===== src/rtl/spi_pkg.sv =====
// Shared types and constants for the SPI write engine.
package spi_pkg;

    typedef enum logic [1:0] {
        IDLE,
        SEND_ADDRESS,
        SEND_DATA,
        COMPLETE
    } spi_wr_state_t;

    // Wide enough for REG_WIDTH*(255+1) = 2048 total bits without wrapping.
    localparam int SPI_CNT_W = 12;

endpackage


===== src/rtl/spi_piso_shift.sv =====
// Parallel-load, MSB-first shift register feeding MOSI; load wins over shift.
module spi_piso_shift #(
    parameter int REG_WIDTH = 8
) (
    input  logic                 clk_i,
    input  logic                 rstn_i,
    input  logic                 load_i,
    input  logic                 shift_i,
    input  logic [REG_WIDTH-1:0] data_i,
    output logic                 msb_o
);

    logic [REG_WIDTH-1:0] shreg_q;

    always_ff @(posedge clk_i) begin
        if (!rstn_i) begin
            shreg_q <= '0;
        end else if (load_i) begin
            shreg_q <= data_i;
        end else if (shift_i) begin
            shreg_q <= {shreg_q[REG_WIDTH-2:0], 1'b0};
        end
    end

    assign msb_o = shreg_q[REG_WIDTH-1];

endmodule


===== src/rtl/spi_write.sv =====
// SPI write engine: sends a start address then up to num_regs bytes pulled
// from an upstream FIFO, with gated SCLK and completion/underflow pulses.
module spi_write
    import spi_pkg::*;
#(
    parameter int REG_WIDTH = 8
) (
    input  logic                 clk,
    input  logic                 rstn,
    input  logic                 new_command,
    input  logic                 is_write,
    input  logic [7:0]           num_regs_to_write,
    input  logic [REG_WIDTH-1:0] start_write_register_addr,
    input  logic [REG_WIDTH-1:0] fifo_rd_data,
    input  logic                 fifo_empty,
    output logic                 fifo_rd_en,
    output logic                 serial_out,
    output logic                 spi_clk,
    output logic                 busy,
    output logic                 write_complete,
    output logic                 underflow_err
);

    localparam int IDX_W = $clog2(REG_WIDTH);
    localparam logic [IDX_W-1:0] IDX_TOP = IDX_W'(REG_WIDTH - 1);

    spi_wr_state_t        state_q;
    logic                 prevCmd_q;
    logic                 sclkEn_q;
    logic                 busy_q;
    logic                 complete_q;
    logic                 underErr_q;
    logic                 underflow_q;
    logic [7:0]           numRegs_q;
    logic [7:0]           popCnt_q;
    logic [SPI_CNT_W-1:0] bitCnt_q;
    logic [IDX_W-1:0]     bitIdx_q;

    logic                 sending;
    logic                 accept;
    logic                 popDue;
    logic                 moreWords;
    logic [SPI_CNT_W-1:0] lastBit;
    logic                 pisoLoad;
    logic                 pisoShift;
    logic [REG_WIDTH-1:0] pisoData;
    logic                 pisoMsb;

    assign sending = (state_q == SEND_ADDRESS) || (state_q == SEND_DATA);
    assign accept  = new_command && !prevCmd_q && is_write &&
                     (state_q == IDLE) && (num_regs_to_write != 8'd0);
    assign lastBit = SPI_CNT_W'(REG_WIDTH * (int'(numRegs_q) + 1) - 1);

    // A pop is requested while bit 1 of the current word is on the wire, so the
    // FIFO word is valid during bit 0 and can be loaded at that word boundary.
    assign popDue     = sending && (bitIdx_q == IDX_W'(1)) &&
                        (popCnt_q != numRegs_q) && !underflow_q;
    assign fifo_rd_en = rstn && popDue && !fifo_empty;
    assign moreWords  = !underflow_q && (bitCnt_q != lastBit);

    assign pisoLoad  = accept || (sending && (bitIdx_q == '0) && moreWords);
    assign pisoData  = accept ? start_write_register_addr : fifo_rd_data;
    assign pisoShift = sending && !pisoLoad;

    spi_piso_shift #(
        .REG_WIDTH (REG_WIDTH)
    ) u_piso (
        .clk_i   (clk),
        .rstn_i  (rstn),
        .load_i  (pisoLoad),
        .shift_i (pisoShift),
        .data_i  (pisoData),
        .msb_o   (pisoMsb)
    );

    always_ff @(posedge clk) begin
        if (!rstn) begin
            state_q     <= IDLE;
            prevCmd_q   <= 1'b0;
            sclkEn_q    <= 1'b0;
            busy_q      <= 1'b0;
            complete_q  <= 1'b0;
            underErr_q  <= 1'b0;
            underflow_q <= 1'b0;
            numRegs_q   <= '0;
            popCnt_q    <= '0;
            bitCnt_q    <= '0;
            bitIdx_q    <= '0;
        end else begin
            prevCmd_q  <= new_command;
            complete_q <= 1'b0;
            underErr_q <= 1'b0;
            unique case (state_q)
                IDLE: begin
                    if (accept) begin
                        state_q     <= SEND_ADDRESS;
                        sclkEn_q    <= 1'b1;
                        busy_q      <= 1'b1;
                        numRegs_q   <= num_regs_to_write;
                        popCnt_q    <= '0;
                        bitCnt_q    <= '0;
                        bitIdx_q    <= IDX_TOP;
                        underflow_q <= 1'b0;
                    end
                end
                SEND_ADDRESS, SEND_DATA: begin
                    bitCnt_q <= bitCnt_q + SPI_CNT_W'(1);
                    if (fifo_rd_en) begin
                        popCnt_q <= popCnt_q + 8'd1;
                    end
                    if (popDue && fifo_empty) begin
                        underflow_q <= 1'b1;
                    end
                    if (bitIdx_q == '0) begin
                        bitIdx_q <= IDX_TOP;
                        if (moreWords) begin
                            state_q <= SEND_DATA;
                        end else begin
                            state_q    <= COMPLETE;
                            sclkEn_q   <= 1'b0;
                            complete_q <= 1'b1;
                            underErr_q <= underflow_q;
                        end
                    end else begin
                        bitIdx_q <= bitIdx_q - IDX_W'(1);
                    end
                end
                COMPLETE: begin
                    state_q <= IDLE;
                    busy_q  <= 1'b0;
                end
                default: begin
                    state_q <= IDLE;
                end
            endcase
        end
    end

    // SCLK is high in the second half of each bit so the peripheral samples mid-bit.
    assign spi_clk        = rstn && sclkEn_q && !clk;
    assign serial_out     = sclkEn_q && pisoMsb;
    assign busy           = busy_q;
    assign write_complete = complete_q;
    assign underflow_err  = underErr_q;

endmodule


===== config.mk =====
export PLATFORM = asap7
export DESIGN_NAME = spi_write
export DESIGN_NICKNAME = d
export VERILOG_FILES = /design/src/rtl/spi_pkg.sv /design/src/rtl/spi_piso_shift.sv /design/src/rtl/spi_write.sv
export SDC_FILE = /design/constraint.sdc
export NUM_CORES = 1
export LEC_CHECK = 0
export BUFFER_PORTS_ARGS = -buffer_cell BUFx3_ASAP7_75t_R
export CORE_ASPECT_RATIO = 0.9
export CORE_MARGIN = 1
export CORE_UTILIZATION = 45
export CORNER = WC
export CTS_CLUSTER_DIAMETER = 40
export DETAILED_ROUTE_END_ITERATION = 10
export PLACE_DENSITY = 0.72
export SLEW_MARGIN = 20
export SYNTH_ARGS = -nofsm -noshare
export SYNTH_HDL_FRONTEND = slang
export SYNTH_SLANG_ARGS = --single-unit

===== constraint.sdc =====
# times in ps, capacitances in fF
create_clock -name clk -period 869 [get_ports clk]
set_input_delay 43.45 -clock clk [delete_from_list [all_inputs] [get_ports clk]]
set_output_delay 43.45 -clock clk [all_outputs]
set_load 10 [all_outputs]

Word level (Yosys, flattened, before mapping)
Index checks and enable logic that the tools add are counted.
{"block": "word_totals", "word_cells": 95, "in_bits": 29, "output_inout_bits": 6, "register_bits": 47}
{"block": "op_classes", "bitwise_logic": 3, "add_sub_neg": 5, "muxes": 24, "n_eq_ne": 11, "reduce_logical": 40}
{"cell": "8-bit two-way mux", "n": 5}
{"cell": "12-bit one-hot mux with 2 select lines", "n": 1}
{"cell": "1-bit logical AND", "n": 17}
{"cell": "8-bit one-hot mux with 2 select lines", "n": 1}
{"cell": "12-bit by 1-bit adder with 12-bit output (second input constant)", "n": 1}
{"cell": "12-bit two-way mux", "n": 1}
{"cell": "12-bit != test", "n": 1}
{"cell": "12-bit by 1-bit subtractor with 12-bit output (second input constant)", "n": 1}
{"cell": "2-bit != test (second input constant)", "n": 5}
{"cell": "8-bit by 1-bit adder with 9-bit output (second input constant)", "n": 1}
{"cell": "3-bit AND reduction", "n": 3}
{"cell": "8-bit by 1-bit adder with 8-bit output (second input constant)", "n": 1}
{"cell": "8-bit != test", "n": 1}
{"cell": "2-bit AND reduction", "n": 4}
{"cell": "8-bit nonzero test", "n": 1}
{"cell": "1-bit two-way mux", "n": 7}
{"cell": "3-bit two-way mux", "n": 2}
{"cell": "1-bit one-hot mux with 2 select lines", "n": 3}
{"cell": "2-bit one-hot mux with 3 select lines", "n": 1}
{"cell": "3-bit one-hot mux with 2 select lines", "n": 1}
{"cell": "2-bit nonzero test", "n": 3}
{"cell": "1-bit logical NOT", "n": 5}
{"cell": "2-bit == test (second input constant)", "n": 2}
{"cell": "2-bit two-way mux", "n": 2}
{"cell": "other kinds (10)", "n": 13}

Logic depth before layout (Yosys ltp)
Gate-level depths: netlist of the first run.
{"block": "depth", "ltp_word": 10, "ltp_mapped": 8, "mapped_depth_nobuf": 6}

Hierarchy
From an unflattened synthesis of the first run, not the netlist that was laid out.
{"block": "hier_totals", "cells_unflattened": 299, "area_unflattened_um2": 38.098}
{"module": "spi_write", "area_each_um2": 31.930, "seq_area_each_um2": 11.372, "cells_each": 249, "instances": 1}
{"module": "spi_piso_shift", "area_each_um2": 6.167, "seq_area_each_um2": 2.333, "cells_each": 50, "instances": 1}

==> results of run 1 <==
[worst register-to-register path, stage by stage (launching register included)]
cell      delay (ps)
DFFHQNx1         119
XOR2x2           128
AND4x1            81
AOI21x1           20
AO21x1            96
OAI22x1           40
BUFx2             38
AND2x2            28
[synth_stat cells (4+ instances only)]
master / instances / share of area (%)
AND2x2: 7 / 1.5
AND3x1: 17 / 3.7
AND4x1: 13 / 3.3
AND5x1: 5 / 1.4
AO21x1: 16 / 3.5
AO32x1: 5 / 1.4
AOI211x1: 8 / 3.5
AOI21x1: 5 / 1.4
BUFx2: 33 / 6.0
DFFHQNx1: 47 / 34
INVx1: 35 / 3.8
NAND2x1: 22 / 4.8
NOR2x1: 7 / 1.5
OA211x2: 16 / 4.6
OA21x2: 21 / 5.3
OAI21x1: 10 / 2.9
OR2x2: 7 / 1.5
OR3x1: 12 / 2.6
OR4x1: 7 / 1.8
XNOR2x2: 4 / 1.6
XOR2x2: 9 / 3.6
[state kept, by name, indices dropped and copies added (netlist names)]
register and flops:
bitIdx_q 3, prevCmd_q 1, underflow_err 1, popCnt_q 8
numRegs_q 8, state_q 2, underflow_q 1, busy 1
bitCnt_q 12, sclkEn_q 1, write_complete 1, u_piso.shreg_q 8
[worst paths after layout]
check | start | endpoint | depth (start not counted)
max reg2reg | state_q[1]$_SDFFE_PN0P_ | u_piso.shreg_q[0]$_SDFFE_PN0P_ | 7
max | state_q[1]$_SDFFE_PN0P_ | fifo_rd_en | 4
min reg2reg | sclkEn_q$_SDFFE_PN0P_ | sclkEn_q$_SDFFE_PN0P_ | 1
min | start_write_register_addr[1] | u_piso.shreg_q[1]$_SDFFE_PN0P_ | 4
[logic make-up after synthesis]
group                  count (synthesis)  synth area share (%)
AO/OA/AOI/OAI                         89                  25.6
flip-flops                            47                  34.0
XOR/XNOR                              13                  5.17
buffers and inverters                 72                  10.8
AND/OR/NAND/NOR                      104                  24.4
[per-layer routing]
metal	global-route usage [%]	vias to the layer above
M1	-	1173
M6	0	0
M2	15.0	1518
M5	2.89	0
M4	2.40	27
M3	13.8	124
M7	0	-
[timing repair]
item,in CTS,in global routing
setup buffers,0,0
endpoints found under the setup margin,0,0
gates resized for setup,0,0
endpoints found under the hold margin,6,4
hold buffers,12,4
[cell type report]
| cell class | count | area share (%) |
|---|---|---|
| Multi-Input combinational cell | 206 | 49.2 |
| Sequential cell | 47 | 30.3 |
| Timing Repair Buffer | 50 | 9.12 |
| Tap cell | 64 | 4.13 |
| Clock buffer | 12 | 3.87 |
| Inverter | 35 | 3.38 |
[report_power, final]
| group | internal [µW] | total (µW) | switching, µW | leakage [µW] |
|---|---|---|---|---|
| clock | 29.4 | 48.0 | 18.6 | 0.0361 |
| combinational | 11.9 | 25.1 | 12.7 | 0.416 |
| sequential | 53.5 | 56.1 | 2.48 | 0.122 |
| total | 94.8 | 129 | 33.8 | 0.574 |
[through the flow]
stage	hold WS, ps	area [µm²]	power (µW)	cells	setup WS, ps
global route	0.443	45.2	132	414	236
finish	2.22	45.2	129	414	255
floorplan	54.4	40.3	79.6	325	316
detailed placement	80.1	42.4	82.7	387	322
CTS	0.0995	44.9	129	410	256
global placement	80.4	42.4	82.6	387	322
==> impl_metrics.toml, run 1 <==
[floorplan]
dieArea_um2 = 131
fp-row-count = 32
initial_utilization_pct = 46.9
die_width_um = 12.0
core_area_um2 = 85.8
die-height_um = 11.0
count_of_pins_on_the_block_boundary = 35

[yosys]
synthesis.yosys.warnings = 1
synth_ff_type = "DFFHQNx1"
synth_cell_type_count = 34
postSynthRegisterBits = 47
synth.avg_cell_area_um2 = 0.124
post_synth_inst_count = 325
synth_area_um2 = 40.3
postSynthNetCount = 354
seq_area_frac_synth_pct = 34.0
synth-async-reset-ratio_pct = 0

[timing]
finalWorstPathRequiredPeriod_ps = 614
timing.final.max_slew_violations = 0
max_freq_ghz = 1.63
slew_headroom_pct = 37.8
fin_skew_ps = 10.2
rsz0062_at_grt = "false"
setup_viol = 0
layout_worst_path_cycle_share_pct = 70.7
transition_time_at_the_pin_with_the_least_slew_margin_ps = 199
hold_viol_final = 0
setup_total_negative_slack_ps = 0

[critical_path]
cp_num_buf_inv = 1
critical_path.max_stage_delay_ps = 127
timing.critical_path.fanout_max = 25
timing.critical_path.to_type = "output pin"
cp.arrival_ps = 571
critPathLaunchType = "register"
worstPathCellList = "XOR2x2, AND5x1, OA211x2, BUFx3"
worstSetupPathType = "register to output pin"
cp.required_ps = 826
crit_slowest_cell = "XOR2x2"
r2r_slack_ps = 302
kind_of_cell_adding_the_most_delay_to_the_critical_path = "XOR/XNOR gates"

[global_route]
globalRoute.totalOverflow = 0
grt_start_max_net_pins = 57
number_of_global_route_vias_before_repair = 2796
total_grt_usage_pct = 6.97
wire_length_of_the_first_global_routing_pass_mm = 1.20

[worst_hold_path]
hp-class = "input pin to register"

[routing]
wirelength_um = 732
dr_total_vias = 2842
routed-wl-m3_um = 356
routed_wire_length_per_instance_um = 1.77
first_drt_pass_iteration_count = 4
drt_drc_violations_left = 0
wl_m4_um = 50
dr.first_iter.drc_count = 73
ant_nets = 0
top_layer_used = "M5"
wl_m2_um = 297
post_drt_via_cell_ratio = 6.86

[placed_design]
buffer_ports.inserted = 34
gpl.final_weighted_congestion = 0.518
dp_hpwl_um = 513

[finish]
final_net_count = 378
multi_input_comb_area_um2 = 22.2
n_diodes = 0
number_of_filler_cells_placed_in_the_layout = 418
proportion_of_layout_cells_with_a_drive_suffix_above_1_pct = 38.3
layout.core_utilization_pct = 52.7
areaGrowthSynthToFinish_pct = 12.2
final_common_cell = "DFFHQNx1"
seqCellArea_um2 = 13.7
most_frequent_cells_in_the_layout = "DFFHQNx1, INVx1, BUFx3, BUFx2, NAND2x1"

[power_and_ir_drop]
pwr_density_cell_mw_per_mm2 = 2860
power.leakage_uw = 0.574
max-vdd-ir-drop_v = 0.000830

[clock_network]
clkTransAtPathRegs_ps = 71
clk_latency_ps = 111
tritoncts = "built"

[run_status]
run_status = "completed"

[job]
max_cap_violation_count = 0
No activity file was read; power rests on OpenSTA's default activity.
==> inputs of run 2 (changes only) <==
==> constraint.sdc (replaced) <==
# times in ps, capacitances in fF
create_clock -name clk -period 600 [get_ports clk]
set_input_delay 30 -clock clk [delete_from_list [all_inputs] [get_ports clk]]
set_output_delay 30 -clock clk [all_outputs]
set_load 10 [all_outputs]
==> impl_metrics.toml, run 2 (synthesis gave the netlist of run 1 again) <==
[timing]
slew_headroom_pct = 38.5
setup_total_negative_slack_ps = 0
timing.final.max_slew_violations = 0
fin_skew_ps = 10.0
transition_time_at_the_pin_with_the_least_slew_margin_ps = 197
setup_viol = 0
max_freq_ghz = 1.84
layout_worst_path_cycle_share_pct = 90.4
final.setup.worst_slack_ps = 57.7
hold_viol_final = 0
finalWorstPathRequiredPeriod_ps = 542
rsz0062_at_grt = "false"

[floorplan]
core_area_um2 = 85.8
dieArea_um2 = 131
count_of_pins_on_the_block_boundary = 35
initial_utilization_pct = 46.9
die_width_um = 12.0
die-height_um = 11.0
fp-row-count = 32

[critical_path]
timing.critical_path.fanout_max = 10
r2r_slack_ps = 70
r2r-start = "state_q[0]$_SDFFE_PN0P_"
worst_setup_path_startpoint = "state_q[1]$_SDFFE_PN0P_"
timing.critical_path.to_type = "output pin"
reg2regPathDepth = 7
cp.required_ps = 570
worst_r2r_endpoint = "u_piso.shreg_q[2]$_SDFFE_PN0P_"
cp.arrival_ps = 512
critPathLaunchType = "register"
worstSetupPathType = "register to output pin"
critical_path.endpoint = "fifo_rd_en"

[finish]
multi_input_comb_area_um2 = 22.2
seqCellArea_um2 = 13.7
final_net_count = 406
number_of_filler_cells_placed_in_the_layout = 418
n_diodes = 0
layout.core_utilization_pct = 54.6
final_common_cell = "BUFx2"
largest-register = "bitCnt_q"
finalInstanceArea_um2 = 46.9
most_frequent_cells_in_the_layout = "BUFx2, DFFHQNx1, INVx1, BUFx3, NAND2x1"
largest_reg_flops = 12
proportion_of_layout_cells_with_a_drive_suffix_above_1_pct = 42.9
areaGrowthSynthToFinish_pct = 16.4

[power_and_ir_drop]
finalPower_uw = 176
max-vdd-ir-drop_v = 0.00121
pwr_density_cell_mw_per_mm2 = 3760
power.leakage_uw = 0.604

[routing]
post_drt_via_cell_ratio = 6.93
routed_wire_length_per_instance_um = 1.73
drt_drc_violations_left = 0
wirelength_um = 763
first_drt_pass_iteration_count = 4
dr.first_iter.drc_count = 47
ant_nets = 0
dr_total_vias = 3062

[placed_design]
preCtsSetupSlack_ps = 105
gpl.final_weighted_congestion = 0.553
buffer_ports.inserted = 34
dpl_cell_area_um2 = 42.7
dp_hpwl_um = 537

[global_route]
total_grt_usage_pct = 7.13
grt_start_max_net_pins = 35
number_of_global_route_vias_before_repair = 2757
wire_length_of_the_first_global_routing_pass_mm = 1.22
globalRoute.totalOverflow = 0

[worst_hold_path]
hp-class = "input pin to register"
worstHoldStart = "start_write_register_addr[4]"

[job]
max_cap_violation_count = 0

[clock_network]
clkTransAtPathRegs_ps = 68
tritoncts = "built"
clk_latency_ps = 110
cts.repair.resized = 0

[run_status]
run_status = "completed"
run 2: timing repair:
item / in CTS / in global routing
endpoints found under the hold margin: 29 / 0
hold buffers: 40 / 0
setup buffers: 0 / 0
run 2: how the worst min path moves through the flow:
stage | to | slack, ps | cells after the start
CTS | u_piso.shreg_q[1]$_SDFFE_PN0P_ | 10 | 5
finish | u_piso.shreg_q[4]$_SDFFE_PN0P_ | 11 | 5
detailed placement | prevCmd_q$_SDFF_PN0_ | 67 | 2
global placement | prevCmd_q$_SDFF_PN0_ | 68 | 2
global route | u_piso.shreg_q[1]$_SDFFE_PN0P_ | 10 | 5
floorplan | prevCmd_q$_SDFF_PN0_ | 41 | 1
run 2: per-layer routing:
| layer | global-route usage, % | routed length [µm] | vias up |
|---|---|---|---|
| M1 | - | - | 1229 |
| M2 | 15.0 | 298 | 1644 |
| M3 | 14.1 | 369 | 157 |
| M4 | 2.85 | 68 | 32 |
| M5 | 2.92 | 26 | 0 |
| M6 | 0 | 0 | 0 |
| M7 | 0 | 0 | - |
run 2: where the power goes:
part / internal [µW] / switching [µW] / leakage (µW)
Clock: 30.7 / 26.2 / 0.0271
Sequential: 77.4 / 3.60 / 0.122
Combinational: 18.8 / 18.8 / 0.455
Total: 127 / 48.6 / 0.604
run 2: worst max-delay path, cell delays in order (launching register included):
cell,delay [ps]
DFFHQNx1,119
XOR2x2,83
AND5x1,69
OA211x2,69
BUFx3,60
run 2: layout make-up:
cell class	instances	share of cell area [%]
multi-input combinational	206	47.4
sequential	47	29.2
timing repair buffer	78	13.1
tap	64	3.98
inverter	35	3.26
clock buffer	12	2.95
run 2: metrics by stage:
step	std cells	hold slack, ps
2_1_floorplan	325	41.0
3_3_place_gp	391	67.5
3_5_place_dp	391	67.4
4_1_cts	442	9.92
5_1_grt	442	9.75
6_report	442	11.1
